## src/rtl/serial_subtractor.sv

```systemverilog
// serial_subtractor: bit-serial a - b - borrow_in, LSB first, one bit per clock.
// Ports: clk, rst (sync, active high), start, a_in, b_in, borrow_in ->
//   busy, done (1-cycle pulse), diff, borrow_out, overflow.
module serial_subtractor #(
  parameter int WIDTH = 16
) (
  input  logic             clk,
  input  logic             rst,
  input  logic             start,
  input  logic [WIDTH-1:0] a_in,
  input  logic [WIDTH-1:0] b_in,
  input  logic             borrow_in,
  output logic             busy,
  output logic             done,
  output logic [WIDTH-1:0] diff,
  output logic             borrow_out,
  output logic             overflow
);

  localparam int CW = (WIDTH > 1) ? $clog2(WIDTH) : 1;

  typedef enum logic [1:0] {
    IDLE,
    SHIFT,
    DONE
  } state_e;

  state_e           state_q;
  logic [WIDTH-1:0] a_q;
  logic [WIDTH-1:0] b_q;
  logic [WIDTH-1:0] diff_q;
  logic             br_q;
  logic [CW-1:0]    cnt_q;
  logic             bo_q;
  logic             ov_q;

  logic             d_bit;
  logic             br_d;
  logic             last;

  always_comb begin
    d_bit = a_q[0] ^ b_q[0] ^ br_q;
    br_d  = (~a_q[0] & b_q[0])
          | (~a_q[0] & br_q)
          | (b_q[0] & br_q);
    last  = (cnt_q == CW'(WIDTH - 1));
  end

  always_ff @(posedge clk) begin
    if (rst) begin
      state_q <= IDLE;
      a_q     <= '0;
      b_q     <= '0;
      diff_q  <= '0;
      br_q    <= 1'b0;
      cnt_q   <= '0;
      bo_q    <= 1'b0;
      ov_q    <= 1'b0;
    end else begin
      unique case (state_q)
        IDLE, DONE: begin
          if (start) begin
            a_q     <= a_in;
            b_q     <= b_in;
            br_q    <= borrow_in;
            cnt_q   <= '0;
            state_q <= SHIFT;
          end else begin
            state_q <= IDLE;
          end
        end
        SHIFT: begin
          diff_q <= {d_bit, diff_q[WIDTH-1:1]};
          a_q    <= a_q >> 1;
          b_q    <= b_q >> 1;
          br_q   <= br_d;
          cnt_q  <= cnt_q + CW'(1);
          if (last) begin
            // On the final bit a_q[0]/b_q[0] are the operand MSBs
            // and d_bit is the result MSB.
            state_q <= DONE;
            bo_q    <= br_d;
            ov_q    <= (a_q[0] != b_q[0]) && (d_bit != a_q[0]);
          end
        end
        default: state_q <= IDLE;
      endcase
    end
  end

  assign busy       = (state_q == SHIFT);
  assign done       = (state_q == DONE);
  assign diff       = diff_q;
  assign borrow_out = bo_q;
  assign overflow   = ov_q;

endmodule

```

## config.mk

```make
export PLATFORM = asap7
export DESIGN_NAME = serial_subtractor
export DESIGN_NICKNAME = d
export VERILOG_FILES = /design/src/rtl/serial_subtractor.sv
export SDC_FILE = /design/constraint.sdc
export NUM_CORES = 1
export LEC_CHECK = 0
export BUFFER_PORTS_ARGS = -buffer_cell BUFx2_ASAP7_75t_R
export CAP_MARGIN = 5
export CORE_MARGIN = 0.5
export CORE_UTILIZATION = 60
export CORNER = TC
export CTS_BUF_LIST = BUFx8_ASAP7_75t_R
export DETAILED_ROUTE_END_ITERATION = 12
export GPL_TIMING_DRIVEN = 0
export PLACE_DENSITY = 0.86
export SLEW_MARGIN = 20
export SYNTH_ARGS = -nofsm -noshare
export SYNTH_HDL_FRONTEND = slang
export SYNTH_SLANG_ARGS = --single-unit
export TNS_END_PERCENT = 10
```

## constraint.sdc

```tcl
# times in ps, capacitances in fF
create_clock -name clk -period 395 [get_ports clk]
set_input_delay 79 -clock clk [delete_from_list [all_inputs] [get_ports clk]]
set_output_delay 79 -clock clk [all_outputs]
set_load 1 [all_outputs]
```

## asap7_excerpts/config.mk

```make
# Excerpt of asap7/config.mk
# The design's config.mk overrides what is set with ?=.
export DONT_USE_CELLS          = *x1p*_ASAP7* *xp*_ASAP7*
export DONT_USE_CELLS          += SDF* ICG*
export MIN_ROUTING_LAYER       ?= M2
export MIN_CLK_ROUTING_LAYER   ?= M4
export MAX_ROUTING_LAYER       ?= M7
```

## asap7_excerpts/tech.lef

```lef
# Excerpt of asap7/lef/asap7_tech_1x_201209.lef
LAYER M1
  TYPE ROUTING ;
  DIRECTION VERTICAL ;
  PITCH 0.036 ;
  WIDTH 0.018 ;
END M1
LAYER M2
  TYPE ROUTING ;
  DIRECTION HORIZONTAL ;
  WIDTH 0.018 ;
  PITCH 0.045 0.036 ;
END M2
LAYER M3
  TYPE ROUTING ;
  DIRECTION VERTICAL ;
  PITCH 0.036 ;
  WIDTH 0.018 ;
END M3
LAYER M4
  TYPE ROUTING ;
  DIRECTION HORIZONTAL ;
  PITCH 0.048 ;
  WIDTH 0.024 ;
END M4
LAYER M5
  TYPE ROUTING ;
  DIRECTION VERTICAL ;
  PITCH 0.048 ;
  WIDTH 0.024 ;
END M5
LAYER M6
  TYPE ROUTING ;
  DIRECTION HORIZONTAL ;
  PITCH 0.064 ;
  WIDTH 0.032 ;
END M6
LAYER M7
  TYPE ROUTING ;
  DIRECTION VERTICAL ;
  PITCH 0.064 ;
  WIDTH 0.032 ;
  TYPE ROUTING ;
  DIRECTION VERTICAL ;
END M7
# Excerpt of asap7/lef/asap7sc7p5t_28_R_1x_220121a.lef
SITE asap7sc7p5t
  CLASS CORE ;
  SIZE 0.054 BY 0.270 ;
END asap7sc7p5t
```

## asap7_excerpts/setRC.tcl

```tcl
# Excerpt of asap7/setRC.tcl
# Resistance in kohm and capacitance in fF, per um of wire. Final timing uses extracted values instead.
set_layer_rc -layer M2 -resistance 4.62311E-02 -capacitance 1.84542E-01
set_layer_rc -layer M3 -resistance 3.63251E-02 -capacitance 1.53955E-01
set_layer_rc -layer M4 -resistance 2.03083E-02 -capacitance 1.89434E-01
set_layer_rc -layer M5 -resistance 1.93005E-02 -capacitance 1.71593E-01
set_layer_rc -layer M6 -resistance 1.18619E-02 -capacitance 1.76146E-01
set_layer_rc -layer M7 -resistance 1.25311E-02 -capacitance 1.47030E-01
set_wire_rc -signal -resistance 3.23151E-02 -capacitance 1.73323E-01
set_wire_rc -clock -resistance 5.13971E-02 -capacitance 1.44549E-01
```

## asap7_excerpts/cells.lib

```liberty
/* Excerpt of the cell library that the flow read, with its values unchanged. It holds, for a
   selection of cell families, the type with the most instances after synthesis of the first run. It
   also covers part of the worst setup path after layout of the first run. Some of that path's arcs
   have their delay table, with only the index points near the path's slews and loads. All files
   have the units and conditions of the first. Everything else is left out. */
/* asap7/lib/NLDM/asap7sc7p5t_AO_RVT_TT_nldm_211120.lib.gz */
library (asap7sc7p5t_AO_RVT_TT_nldm_211120) {
  delay_model : table_lookup;
  capacitive_load_unit (1,ff);
  leakage_power_unit : "1pW";
  time_unit : "1ps";
  voltage_unit : "1V";
  nom_temperature : 25;
  nom_voltage : 0.7;
  operating_conditions (PVT_0P7V_25C) {
    process : 1;
    temperature : 25;
    voltage : 0.7;
  }
  cell (AO32x1_ASAP7_75t_R) {
    area : 0.11664;
    leakage_power () {
      value : 118.948;
    }
    pin (Y) {
      direction : output;
      function : "(A1 * A2 * A3) + (B1 * B2)";
    }
    pin (A1) {
      direction : input;
      capacitance : 0.502399;
      rise_capacitance : 0.498511;
      fall_capacitance : 0.502399;
    }
    pin (A2) {
      direction : input;
      capacitance : 0.416872;
      rise_capacitance : 0.416872;
      fall_capacitance : 0.413182;
    }
    pin (A3) {
      direction : input;
      capacitance : 0.465327;
      rise_capacitance : 0.465327;
      fall_capacitance : 0.461051;
    }
    pin (B1) {
      direction : input;
      capacitance : 0.443051;
      rise_capacitance : 0.443051;
      fall_capacitance : 0.443037;
    }
    pin (B2) {
      direction : input;
      capacitance : 0.401133;
      rise_capacitance : 0.401133;
      fall_capacitance : 0.395474;
    }
  }
}
/* asap7/lib/NLDM/asap7sc7p5t_INVBUF_RVT_TT_nldm_220122.lib.gz */
library (asap7sc7p5t_INVBUF_RVT_TT_nldm_211120) {
  lu_table_template (delay_template_7x7_x1) {
    variable_1 : input_net_transition;
    variable_2 : total_output_net_capacitance;
  }
  cell (BUFx2_ASAP7_75t_R) {
    area : 0.0729;
    pin (Y) {
      direction : output;
      function : "A";
      timing () {
        related_pin : "A";
        timing_sense : positive_unate;
        timing_type : combinational;
        cell_fall (delay_template_7x7_x1) {
          index_1 ("20, 40");
          index_2 ("1.44, 2.88, 5.76");
          values ( \
            "23.8343, 26.8191, 32.0155", \
            "30.2713, 33.4216, 38.7057" \
          );
        }
      }
    }
    pin (A) {
      direction : input;
      capacitance : 0.534279;
      rise_capacitance : 0.534279;
      fall_capacitance : 0.53423;
    }
  }
  cell (BUFx6f_ASAP7_75t_R) {
    area : 0.1458;
    pin (Y) {
      direction : output;
      function : "A";
      timing () {
        related_pin : "A";
        timing_sense : positive_unate;
        timing_type : combinational;
        cell_rise (delay_template_7x7_x1) {
          index_1 ("20, 40");
          index_2 ("5.76, 11.52");
          values ( \
            "22.1322, 26.3731", \
            "27.1907, 31.4782" \
          );
        }
      }
    }
    pin (A) {
      direction : input;
      capacitance : 1.20287;
      rise_capacitance : 1.20169;
      fall_capacitance : 1.20287;
    }
  }
  cell (INVx1_ASAP7_75t_R) {
    area : 0.04374;
    leakage_power () {
      value : 51.1588;
    }
    pin (Y) {
      direction : output;
      function : "!A";
    }
    pin (A) {
      direction : input;
      capacitance : 0.619928;
      rise_capacitance : 0.619928;
      fall_capacitance : 0.619647;
    }
  }
  cell (INVx2_ASAP7_75t_R) {
    area : 0.05832;
    pin (Y) {
      direction : output;
      function : "!A";
      timing () {
        related_pin : "A";
        timing_sense : negative_unate;
        timing_type : combinational;
        cell_fall (delay_template_7x7_x1) {
          index_1 ("5, 10, 20, 40, 80");
          index_2 ("1.44, 2.88, 5.76, 11.52");
          values ( \
            "5.72438, 8.12161, 12.8499, 22.1735", \
            "7.30973, 9.83937, 14.5092, 23.8839", \
            "9.59509, 12.9774, 18.1067, 27.4291", \
            "12.5998, 17.2747, 24.2315, 34.7631", \
            "16.4394, 22.9061, 32.6405, 46.77" \
          );
        }
      }
    }
    pin (A) {
      direction : input;
      capacitance : 1.19281;
      rise_capacitance : 1.19281;
      fall_capacitance : 1.19161;
    }
  }
}
/* asap7/lib/NLDM/asap7sc7p5t_OA_RVT_TT_nldm_211120.lib.gz */
library (asap7sc7p5t_OA_RVT_TT_nldm_211120) {
  cell (OA21x2_ASAP7_75t_R) {
    area : 0.10206;
    leakage_power () {
      value : 177.822;
    }
    pin (Y) {
      direction : output;
      function : "(A1 * B) + (A2 * B)";
    }
    pin (A1) {
      direction : input;
      capacitance : 0.554684;
      rise_capacitance : 0.547145;
      fall_capacitance : 0.554684;
    }
    pin (A2) {
      direction : input;
      capacitance : 0.584891;
      rise_capacitance : 0.583924;
      fall_capacitance : 0.584891;
    }
    pin (B) {
      direction : input;
      capacitance : 0.572654;
      rise_capacitance : 0.572654;
      fall_capacitance : 0.565111;
    }
  }
}
/* asap7/lib/NLDM/asap7sc7p5t_SEQ_RVT_TT_nldm_220123.lib */
library (asap7sc7p5t_SEQ_RVT_TT_nldm_220123) {
  lu_table_template (delay_template_7x7) {
    variable_1 : input_net_transition;
    variable_2 : total_output_net_capacitance;
  }
  cell (DFFHQNx1_ASAP7_75t_R) {
    area : 0.2916;
    leakage_power () {
      value : 229.737;
    }
    pin (QN) {
      direction : output;
      function : "IQN";
      timing () {
        related_pin : "CLK";
        timing_sense : non_unate;
        timing_type : rising_edge;
        cell_rise (delay_template_7x7) {
          index_1 ("5, 10, 20");
          index_2 ("1.44, 2.88");
          values ( \
            "51.7585, 59.6949", \
            "53.4897, 61.4278", \
            "56.7494, 64.6866" \
          );
        }
      }
    }
    pin (CLK) {
      direction : input;
      capacitance : 0.474736;
      rise_capacitance : 0.474467;
      fall_capacitance : 0.474736;
    }
    pin (D) {
      direction : input;
      capacitance : 0.558822;
      rise_capacitance : 0.558822;
      fall_capacitance : 0.555706;
    }
    ff (IQN,IQNN) {
      clocked_on : "CLK";
      next_state : "!D";
    }
  }
}
/* asap7/lib/NLDM/asap7sc7p5t_SIMPLE_RVT_TT_nldm_211120.lib.gz */
library (asap7sc7p5t_SIMPLE_RVT_TT_nldm_211120) {
  lu_table_template (delay_template_7x7_x1) {
    variable_1 : input_net_transition;
    variable_2 : total_output_net_capacitance;
  }
  cell (NAND2x1_ASAP7_75t_R) {
    area : 0.08748;
    pin (Y) {
      direction : output;
      function : "(!A) + (!B)";
      timing () {
        related_pin : "A";
        timing_sense : negative_unate;
        timing_type : combinational;
        cell_rise (delay_template_7x7_x1) {
          index_1 ("10, 20");
          index_2 ("2.88, 5.76, 11.52, 23.04");
          values ( \
            "20.9162, 32.3863, 55.2153, 100.62", \
            "24.5881, 36.0576, 58.8838, 104.254" \
          );
        }
      }
    }
    pin (A) {
      direction : input;
      capacitance : 0.990183;
      rise_capacitance : 0.990183;
      fall_capacitance : 0.953971;
    }
    pin (B) {
      direction : input;
      capacitance : 0.990331;
      rise_capacitance : 0.988843;
      fall_capacitance : 0.990331;
    }
  }
  cell (NOR2x1_ASAP7_75t_R) {
    area : 0.08748;
    leakage_power () {
      value : 82.0628;
    }
    pin (Y) {
      direction : output;
      function : "(!A * !B)";
    }
    pin (A) {
      direction : input;
      capacitance : 1.00136;
      rise_capacitance : 0.963743;
      fall_capacitance : 1.00136;
    }
    pin (B) {
      direction : input;
      capacitance : 1.01718;
      rise_capacitance : 1.01718;
      fall_capacitance : 1.01471;
    }
  }
}
```

Yosys cells after proc, flatten, opt, wreduce, memory -nomap -nowiden:

Cells that the tools add are included.

* eq/ne operators: 7
* multiplexer cells: 11
* bitwise logic cells: 8
* reductions and logical operators: 6
* add/subtract/negate cells: 1

Operators by type and width (count)
* $pmux 16 s2: 2
* $mux 16: 2
* $pmux 4 s2: 1
* $add 4x1->4 const B: 1
* $eq 4x4->1 const B: 1
* $mux 4: 1
* $pmux 2 s2: 1
* $reduce_and 2->1: 2
* $and 1x1->1: 3
* $eq 2x1->1 const B: 1
* $eq 2x2->1 const B: 1
* $logic_not 2->1: 1
* $mux 1: 2
* $mux 2: 1
* $ne 1x1->1: 2
* $ne 2x1->1 const B: 1
* $ne 2x2->1 const B: 1
* $or 1x1->1: 2
* $pmux 1 s2: 1
* $reduce_bool 2->1: 1
* $reduce_or 2->1: 1
* $xor 1x1->1: 2
* $logic_and 1x1->1: 1
* $not 1->1: 1

* output and inout port bits: 20
* bits in registers: 57

Depth between registers and ports, before layout:

Gate-level depths: netlist of the first run.

* depth in word-level cells: 5
* mapped depth: 7
* gate-level depth less buffers: 5

Least setup slack after synthesis of the first run:

No wires, ideal clock.

* kind: reg2reg
* start: reg cnt_q[1]
* end: reg ov_q, in the netlist overflow
* path buffers: 0
* library setup time: 20.2 ps
* path slack: 173.3 ps
* stages on the path, launching flop included: 5
* arrival: 201.5 ps
* period minus slack after synthesis: 221.7 ps
* cells stage by stage: DFFHQNx1 -> OR3x1 -> OR4x1 -> NAND2x1 -> OA211x2

* longest elaborated chain between the ends: 2

Ends and longest elaborated chain
* start: declaration: RTL line 33 `logic [CW-1:0] cnt_q;`
* start signal: assignment: RTL line 77 `cnt_q <= cnt_q + CW'(1);`
* $eq 4x4->1: RTL line 46 `last = (cnt_q == CW'(WIDTH - 1));`
* $reduce_and 2->1 (no source line)
* end signal: assignment: RTL line 83 `ov_q <= (a_q[0] != b_q[0]) && (d_bit != a_q[0]);`
* end: declaration: RTL line 35 `logic ov_q;`

Every way passes these cells.
A chain may end at the register's enable or synchronous reset.

Worst setup path after layout of the first run:

* start: reg state_q[0]
* end: out busy

* longest elaborated chain between the ends: 1

Ends and longest elaborated chain
* start: declaration: RTL line 28 `state_e state_q;`
* start signal: assignment: RTL line 51 `state_q <= IDLE;`
* start signal: assignment: RTL line 67 `state_q <= SHIFT;`
* start signal: assignment: RTL line 69 `state_q <= IDLE;`
* $eq 2x1->1: RTL line 91 `assign busy = (state_q == SHIFT);`
* end: declaration: RTL line 13 `output logic busy,`

Every way passes these cells.

The excerpt's cells in the synthesized netlist of the first run:

Instances and area
* DFFHQNx1: count 57, area 16.621 sq um
* INVx1: count 54, area 2.362 sq um
* OA21x2: count 37, area 3.776 sq um
* NOR2x1: count 37, area 3.237 sq um
* AO32x1: count 31, area 3.616 sq um
* BUFx2: count 18, area 1.312 sq um
* NAND2x1: count 6, area 0.525 sq um
* BUFx6f: count 2, area 0.292 sq um
* INVx2: count 2, area 0.117 sq um
* types not in the excerpt (14): count 55, area 6.211 sq um
* total: count 299, area 38.068 sq um

Worst setup path after layout of the first run, arc by arc:

Loads are pin plus wire capacitance. Wire resistance can move a delay away from a plain table lookup.

* kind: reg2out
* launch clock arrival: 50.7 ps

Arc by arc
* DFFHQNx1: timing arc CLK to QN, edges rise to rise, input wire delay 0.0 ps, slew at the input 13.0 ps, load 1.49 fF, cell delay 54.7 ps
* BUFx6f: timing arc A to Y, edges rise to rise, input wire delay 0.2 ps, slew at the input 25.1 ps, load 7.13 fF, cell delay 24.1 ps
* INVx2: timing arc A to Y, edges rise to fall, input wire delay 0.3 ps, slew at the input 15.6 ps, load 2.45 fF, cell delay 10.6 ps
* NAND2x1: timing arc A to Y, edges fall to rise, input wire delay 0.2 ps, slew at the input 12.2 ps, load 6.87 fF, cell delay 37.3 ps
* INVx2: timing arc A to Y, edges rise to fall, input wire delay 0.6 ps, slew at the input 69.2 ps, load 3.57 fF, cell delay 23.4 ps
* BUFx2: timing arc A to Y, edges fall to fall, input wire delay 0.2 ps, slew at the input 28.0 ps, load 1.06 fF, cell delay 25.6 ps

* arrival: 227.8 ps
* required time: 316.0 ps
* path slack: 88.2 ps

==> metrics.txt, run 1 <==
asr flop ratio synth 0%; Post-synth top cells DFFHQNx1 (57), INVx1 (54), NOR2x1 (37), OA21x2 (37), AO32x1 (31); DP HPWL ~470 um; port bufs between 50 and 60; Routed WL 674 um; Yosys warnings 1; # resized after CTS 0; unrepaired setup endpoints after global routing no; vias in the first global route 2665; Final Non-Filler Cells 427; grt total ovfl 0; Worst-Margin Slew approximately 69 ps; Slew headroom about 80%; # nets final 401; TNS Setup 0 ps; Clock Path Buffers 2; Final setup viols 0; cell area after synthesis 38.07 um2; area leader, netlist DFFHQNx1; clk sinks between 50 and 60; register area share after synthesis 43.66%; status complete, no violations; Routed Antenna Nets 0; post-synthesis simple-gate area fraction about an eighth; Clk Latency, worst-skew pair about 52 ps; Hold/Removal Path Class input port to flop; CP Launch Type flop; top post-synthesis cells by area DFFHQNx1 (44%), OA21x2 (9.9%), AO32x1 (9.5%); TritonRoute pass-1 iters 4; Final Hold Viols 0; die height approximately 9 um; Ant. Diodes 0; Die Wd 8.965 um; # IOs 56; Worst-path clk slew 14 ps; pre-CTS WS about 150 ps; drt drc 0; maxcap violations 0; vias per std cell approximately 6.6; Top FF cell, synth DFFHQNx1; wire per inst 1.578 um; Initial Utilization between 60% and 70%; Max Clock Skew 2.638 ps; compound-gate portion of the synthesized area ~30%; detailed-route via count ~2800; Layout area overhead 21.18%; crit share post-route about 78%; CTS Hold Buffers Added 0; share of layout cells above drive strength 1 roughly two fifths; Rows 29; Placer Congestion between 0.5 and 0.6; largest net degree at the start of global routing 11; clk root buf BUFx8; overall routing resource usage between 10% and 20%; hold path cells 2; XOR/XNOR Fraction of Synth Area 0%; Synth top area share 43.66%; Post-Syn Nets ~340; maximum VDD drop 2.718 mV; CP Max Fanout 8; global-route wire length before repair 1131 um; #FFs+latches synth 57; Adder-Cell Fraction of Synth Area less than 1%; Placed Cells between 400 and 500; Slew Limit Fails 0; category of the most critical setup path flop to output port; CP endpoint kind output port; H-tree depth 3; Final WS setup 88.21 ps; Power Density 9678 mW/mm2; Critical Path RT approximately 320 ps; Syn Area/Cell around 0.13 um2; TritonCTS Buffers 9; synthesized instance count between 200 and 300; arrival time worst endpoint 228 ps; Post-CTS Setup Bufs 0; CTS tree done; R2R depth 4; Core ar. 61.73 um2; main combinational cell family by area after synthesis compound AO/OA/AOI/OAI gates; die area 80.37 um2; Pleak about 41 nW; Fmax ~3300 MHz; most instantiated library cell after synthesis DFFHQNx1; Initial DRC Count between 40 and 50; minimum clock period approximately 300 ps; post-synth cell types 23
## where the power goes
part	total, W	internal [W]	leakage, nW	switching, W
Sequential	0.000195	0.000188	12.8	0.00000700
Combinational	0.0000757	0.0000409	25.0	0.0000348
Clock	0.000176	0.000112	3.23	0.0000634
Total	0.000446	0.000341	41.0	0.000105
## critical path, stage by stage, from the launching register on
cell      delay [ps]
DFFHQNx1          55
BUFx6f            24
INVx2             11
NAND2x1           37
INVx2             23
BUFx2             26
## logic make-up (layout without fill, tap and decap cells)
group                    count (synthesis)  after routing
adder cells (fa/ha/maj)                  1              1
buffers and inverters                   81            151
AO/OA/AOI/OAI                          106            106
flip-flops                              57             57
AND/OR/NAND/NOR                         54             54
## area by class of cell
class / count / area, um2
buffer: 25 / 2.566
clock buffer: 13 / 2.274
clock inverter: 3 / 0.1604
fill: 330 / 15.60
inverter: 56 / 2.479
multi-input combinational: 161 / 16.40
sequential: 57 / 16.62
tap: 58 / 1.691
timing repair buffer: 54 / 3.937
## sequential cells by signal, summed over array words and instances (netlist names)
signal	count
cnt_q	4
br_q	1
a_q	16
diff	16
b_q	16
borrow_out	1
overflow	1
state_q	2
## worst paths after layout
check | end | slack [ps] | startpoint
hold reg to reg | b_q[15] | 72 | b_q[15]
setup / recovery | busy | 88 | state_q[0]
setup reg to reg | borrow_out | 166 | cnt_q[1]
hold / removal | b_q[15] | 51 | rst
## layout by cell type, fill, tap and decap left out, drive strengths merged
cell and count:
AO21 16, OAI21 2, AND2 2, OR4 1, OR3 4, AO33 1, INV 59, BUF 92
DFFHQN 57, AND3 3, OA21 37, NOR2 37, AO32 31, NAND2 6, AOI21 1, OA211 18
AND4 1, FA 1
## metal layers
layer  global-route usage (%)  vias up  share of wire [%]  wire [um]
M1                          -     1147                  -          -
M2                      26.11     1467                 38        256
M3                      20.80      184                 48        321
M4                      4.099       40                 10         68
M5                      4.334        0                4.2         28
M6                          0        0                  0          0
M7                          0        -                  0          0
## stage by stage
step	area (um2)	utilization, %	total power, W	hold slack, ps
finish	46.13	74.73	0.0004465	51.43
detailed placement	43.70	70.78	0.0002753	70.61
CTS	46.13	74.73	0.0004473	50.83
global placement	43.70	70.78	0.0002745	69.26
global route	46.13	74.73	0.0004570	50.73
floorplan	38.07	-	0.0002588	67.79
(Power assumes the default switching activity.)
==> inputs of run 2 (changes only) <==
--- a/config.mk
+++ b/config.mk
@@ -5,15 +5,16 @@
 export SDC_FILE = /design/constraint.sdc
 export NUM_CORES = 1
 export LEC_CHECK = 0
+export ABC_AREA = 1
 export BUFFER_PORTS_ARGS = -buffer_cell BUFx2_ASAP7_75t_R
 export CAP_MARGIN = 5
 export CORE_MARGIN = 0.5
-export CORE_UTILIZATION = 60
+export CORE_UTILIZATION = 52
 export CORNER = TC
 export CTS_BUF_LIST = BUFx8_ASAP7_75t_R
 export DETAILED_ROUTE_END_ITERATION = 12
 export GPL_TIMING_DRIVEN = 0
-export PLACE_DENSITY = 0.86
+export PLACE_DENSITY = 0.79
 export SLEW_MARGIN = 20
 export SYNTH_ARGS = -nofsm -noshare
 export SYNTH_HDL_FRONTEND = slang
==> constraint.sdc (replaced) <==
# times in ps, capacitances in fF
create_clock -name clk -period 270 [get_ports clk]
set_input_delay 54 -clock clk [delete_from_list [all_inputs] [get_ports clk]]
set_output_delay 54 -clock clk [all_outputs]
set_load 1 [all_outputs]
==> run 2 against run 1 <==
Net effect: flip-flop and latch count is the same; sequential power grew 46%; register-to-register slack lost 120 ps; first-iteration DRC count shrank 47%; clock power grew 40%; design area grew 5.6%; count of clock-buffer cells in the layout shrank 1; worst setup slack lost 63 ps; core utilization shrank 10 points; critical path depth shrank 1.
==> metrics.txt, run 2 <==
status complete, no violations; total chip power between 0.0006 and 0.0007 W; maxcap violations 0; Top Metal Used M5; Syn Area/Cell roughly 0.12 um2; Max Clock Skew around 2.2 ps; Clock Path Buffers 2; Power Density approximately 13000 mW/mm2; Slew headroom approximately 78%; maximum VDD drop between 4 and 5 mV; # resized after CTS 0; Routed WL between 600 and 700 um; Rows 32; Yosys warnings 1; crit share post-route approximately nine tenths; Slew Limit Fails 0; Final setup viols 0; post-synth cell types 22; CTS Hold Buffers Added 0; overall routing resource usage around 8.5%; asr flop ratio synth 0%; most instantiated library cell after synthesis INVx1; Synth top area share between 40% and 50%; Top FF cell, synth DFFHQNx1; port bufs 54; cell area after synthesis a little over 40 um2; CP endpoint kind output port; die area between 90 and 100 um2; wire per inst approximately 1.4 um; H-tree depth 3; M2 Wirelength 278 um; Fmax around 4100 MHz; Ant. Diodes 0; global-route wire length before repair between 1000 and 1500 um; share of layout cells above drive strength 1 a little over two fifths; clk sinks between 50 and 60; Pleak 41.31 nW; R2R setup slack 42 ps; Initial DRC Count 23; area leader, netlist DFFHQNx1; Die Wd between 9 and 10 um; pre-CTS WS approximately 31 ps; minimum clock period between 200 and 250 ps; R2R depth 6; synthesized instance count 330; # nets final ~430; category of the most critical setup path flop to output port; grt total ovfl 0; Post-Syn Nets between 300 and 400; TritonRoute pass-1 iters 2; CTS tree done; die height approximately 9.8 um; Placer Congestion approximately 0.53; Critical Path RT 216 ps; # IOs 56; WL M4 between 40 and 50 um; Routed Antenna Nets 0; CP Launch Type flop; #FFs+latches synth 57; DP HPWL 461.2 um; Post-synth top cells INVx1 (88), DFFHQNx1 (57), OA21x2 (38), NAND2x1 (34), AOI21x1 (32); TritonCTS Buffers 9; post-route cell area slightly below 50 um2; Core ar. between 70 and 80 um2; largest net degree at the start of global routing 11; unrepaired setup endpoints after global routing no; top post-synthesis cells by area DFFHQNx1 (41%), OA22x2 (11%), OA21x2 (9.6%); most frequent cells in the layout INVx1 (90), BUFx2 (67), DFFHQNx1 (57); TNS Setup 0 ps; drt drc 0; Initial Utilization a little over half; Layout area overhead 20.30%; arrival time worst endpoint ~190 ps; commonest non-fill, non-tap cell in the layout INVx1; detailed-route via count 2678; register area share after synthesis just over 40%; DR WL M3 ~300 um; Final Hold Viols 0; placed inst area 46.31 um2; Final WS setup 24.76 ps; clk root buf BUFx8; Filler Cell Count 428; CP Max Fanout 12; Hold/Removal Path Class input port to flop; vias per std cell around 5.8; vias in the first global route around 2600; hold path cells 2; Worst-Margin Slew 70.82 ps; Clk Latency, worst-skew pair slightly above 50 ps; Worst-path clk slew 14 ps
## run 2: changes by cell type in the layout (fill, tap and decap cells not counted), sizes merged, moves of 5 or more
cell,delta
INV,+35
NOR2,-32
AO32,-31
AOI21,+31
OA22,+31
NAND2,+29
OA211,-18
AO21,-11
BUF,-6
AND2,+5
## run 2: area by class of cell
cell class	count	area (um2)	share of cell area, %
tap	64	1.866	3.830
timing repair buffer	56	4.112	8.438
multi-input combinational	164	18.27	37.49
sequential	57	16.62	34.11
buffer	18	1.560	3.202
inverter	90	3.980	8.169
clock inverter	4	0.2187	0.4488
clock buffer	12	2.100	4.309
## run 2: timing repair
| item | 4_1_cts | 5_1_grt |
|---|---|---|
| pin swaps | 1 | 0 |
| setup buffers | 2 | 0 |
| setup endpoints to repair | 1 | 1 |
## run 2: layer usage
layer / up-vias / track usage, %
M1: 1161 / -
M2: 1362 / 20.49
M3: 120 / 15.82
M4: 35 / 2.837
M5: 0 / 2.948
M6: 0 / 0
M7: - / 0
## run 2: per-stage QoR
| stage | hold WS, ps | utilization, % | instances |
|---|---|---|---|
| floorplan | 65.21 | - | 330 |
| global placement | 66.06 | 61.27 | 448 |
| detailed placement | 66.71 | 61.27 | 448 |
| CTS | 21.01 | 64.56 | 466 |
| global route | 20.80 | 64.47 | 465 |
| finish | 21.04 | 64.47 | 465 |
## run 2: where the power goes
part,total (W),switching [W],internal (W)
Clock,0.000247,0.0000934,0.000153
Sequential,0.000284,0.00000869,0.000275
Combinational,0.000118,0.0000608,0.0000570
## run 2: path summary, 6_finish.rpt
path / from / endpoint
max reg2reg: state_q[0] / b_q[4]
max: state_q[0] / busy
min: rst / b_q[0]
min reg2reg: b_q[6] / b_q[5]
## run 2: cells by family after synthesis
group / Yosys count / synth area share (%)
AOI/OAI and AO/OA: 109 / 31.97
buffers and inverters: 109 / 13.86
DFF: 57 / 41.04
and+or+nand+nor: 54 / 12.63
adders and majority gates: 1 / 0.5040
## run 2: worst max-delay path, cell delays in order (launching register included)
cell      delay (ps)
DFFHQNx1          58
INVx2             16
NAND2x2           17
INVx3             21
BUFx2             26
==> inputs of run 3 (changes only) <==
--- a/config.mk
+++ b/config.mk
@@ -8,13 +8,15 @@
 export ABC_AREA = 1
 export BUFFER_PORTS_ARGS = -buffer_cell BUFx2_ASAP7_75t_R
 export CAP_MARGIN = 5
+export CELL_PAD_IN_SITES_DETAIL_PLACEMENT = 1
+export CELL_PAD_IN_SITES_GLOBAL_PLACEMENT = 1
 export CORE_MARGIN = 0.5
-export CORE_UTILIZATION = 52
+export CORE_UTILIZATION = 41
 export CORNER = TC
 export CTS_BUF_LIST = BUFx8_ASAP7_75t_R
 export DETAILED_ROUTE_END_ITERATION = 12
 export GPL_TIMING_DRIVEN = 0
-export PLACE_DENSITY = 0.79
+export PLACE_DENSITY = 0.8
 export SLEW_MARGIN = 20
 export SYNTH_ARGS = -nofsm -noshare
 export SYNTH_HDL_FRONTEND = slang
==> run 3 against run 2 <==
Net effect: clock power down 4%; clock skew rose by 0.087 ps; worst hold slack worse by 0.38 ps; wire length grew 13%; flip-flop and latch count did not move; sequential power hardly changed; maximum frequency barely moved; count of clock-buffer cells in the layout fell by 1.
==> metrics.txt, run 3 (synthesis results as in run 2) <==
clk root buf BUFx8; Routed Antenna Nets 0; Final setup viols 0; Clock Path Buffers 2; Slew headroom between 70 and 80%; CTS tree done; Rows 36; Worst-Margin Slew roughly 72 ps; CP Launch Type flop; Core ar. between 90 and 100 um2; clk sinks 57; CP endpoint kind output port; Routed WL between 700 and 800 um; wire per inst 1.524 um; Final WS setup ~25 ps; share of layout cells above drive strength 1 between 40% and 50%; Layout area overhead 20.56%; die height between 10 and 15 um; # resized after CTS 0; most frequent cells in the layout INVx1 (90), BUFx2 (67), DFFHQNx1 (57); maxcap violations 0; arrival time worst endpoint roughly 190 ps; grt total ovfl 0; Max Clock Skew 2.286 ps; overall routing resource usage around 8.1%; Power Density between 10000 and 15000 mW/mm2; maximum VDD drop between 4 and 5 mV; minimum clock period 245.4 ps; H-tree depth 3; status complete, no violations; unrepaired setup endpoints after global routing no; Placer Congestion 0.5259; global-route wire length before repair 1252 um; Slew Limit Fails 0; TritonCTS Buffers 9; hold slack between 20 and 25 ps; # IOs between 50 and 60; Worst-path clk slew 14 ps; crit share post-route 90.89%; CP Max Fanout 12; Initial Utilization about 42%; die area approximately 120 um2; Hold/Removal Path Class input port to flop; detailed-route via count 2767; Filler Cell Count 710; Final Non-Filler Cells 473; sequential cell area between 15 and 20 um2; category of the most critical setup path flop to output port; Ant. Diodes 0; vias in the first global route between 2000 and 3000; largest net degree at the start of global routing 13; Clk Latency, worst-skew pair slightly above 50 ps; # nets final approximately 430; drt drc 0; port bufs 54; TNS Setup 0 ps; area of the multi-input gates 18.27 um2; Die Wd between 10 and 15 um; Fmax slightly above 4000 MHz; Critical Path RT about 220 ps; commonest non-fill, non-tap cell in the layout INVx1; Pleak 41.10 nW; pre-CTS WS between 20 and 30 ps; Initial DRC Count 18; DP HPWL around 530 um; Final Hold Viols 0; vias per std cell ~5.8; Placed Cells approximately 460; TritonRoute pass-1 iters 3
-- run 3: through the flow --
stage                     instance area [um2]  util, %  total power, W
after CTS                               48.83    50.83       0.0006437
after floorplan                         40.50        -       0.0003835
after detailed placement                46.54    48.45       0.0004101
after global placement                  46.54    48.45       0.0004083
final                                   48.83    50.83       0.0006397
after global routing                    48.83    50.83       0.0006591
-- run 3: path summary, 6_finish.rpt --
kind	cells after the start	startpoint	slack, ps	to
worst max-delay path	4	state_q[0]	25	busy
worst min-delay path	2	rst	21	b_q[0]
worst max register to register	6	state_q[0]	41	b_q[9]
worst min register to register	2	a_q[8]	65	a_q[7]
-- run 3: where the power goes --
part / internal (W) / switching [W]
registers: 0.000275 / 0.00000881
clock network: 0.000141 / 0.0000956
logic: 0.0000570 / 0.0000619
total: 0.000473 / 0.000166
-- run 3: routing by layer --
metal / vias to the layer above / wire (um) / GRT usage (%) / share of wire [%]
M1: 1161 / - / - / -
M2: 1477 / 320 / 18.11 / 44
M3: 87 / 344 / 15.66 / 48
M4: 42 / 31 / 2.332 / 4.3
M5: 0 / 24 / 3.344 / 3.3
M6: 0 / 0 / 0 / 0
M7: - / 0 / 0 / 0
-- run 3: repair_timing --
item | in CTS | in global routing
hold buffers | 0 | 0
setup buffers | 2 | 0
setup endpoints to repair | 1 | 0
-- run 3: layout make-up --
cell class | instances | share of cell area, %
flip-flops and latches | 57 | 34.04
repair buffers | 56 | 8.420
clock buffers | 11 | 3.941
multi-input cells | 164 | 37.41
well taps | 72 | 4.300
clock inverters | 5 | 0.5375
inverters | 90 | 8.152
plain buffers | 18 | 3.195
-- run 3: worst max-delay path, stage by stage (launching register included) --
cell	delay, ps
DFFHQNx1	58
INVx2	15
NAND2x2	17
INVx3	20
BUFx2	26
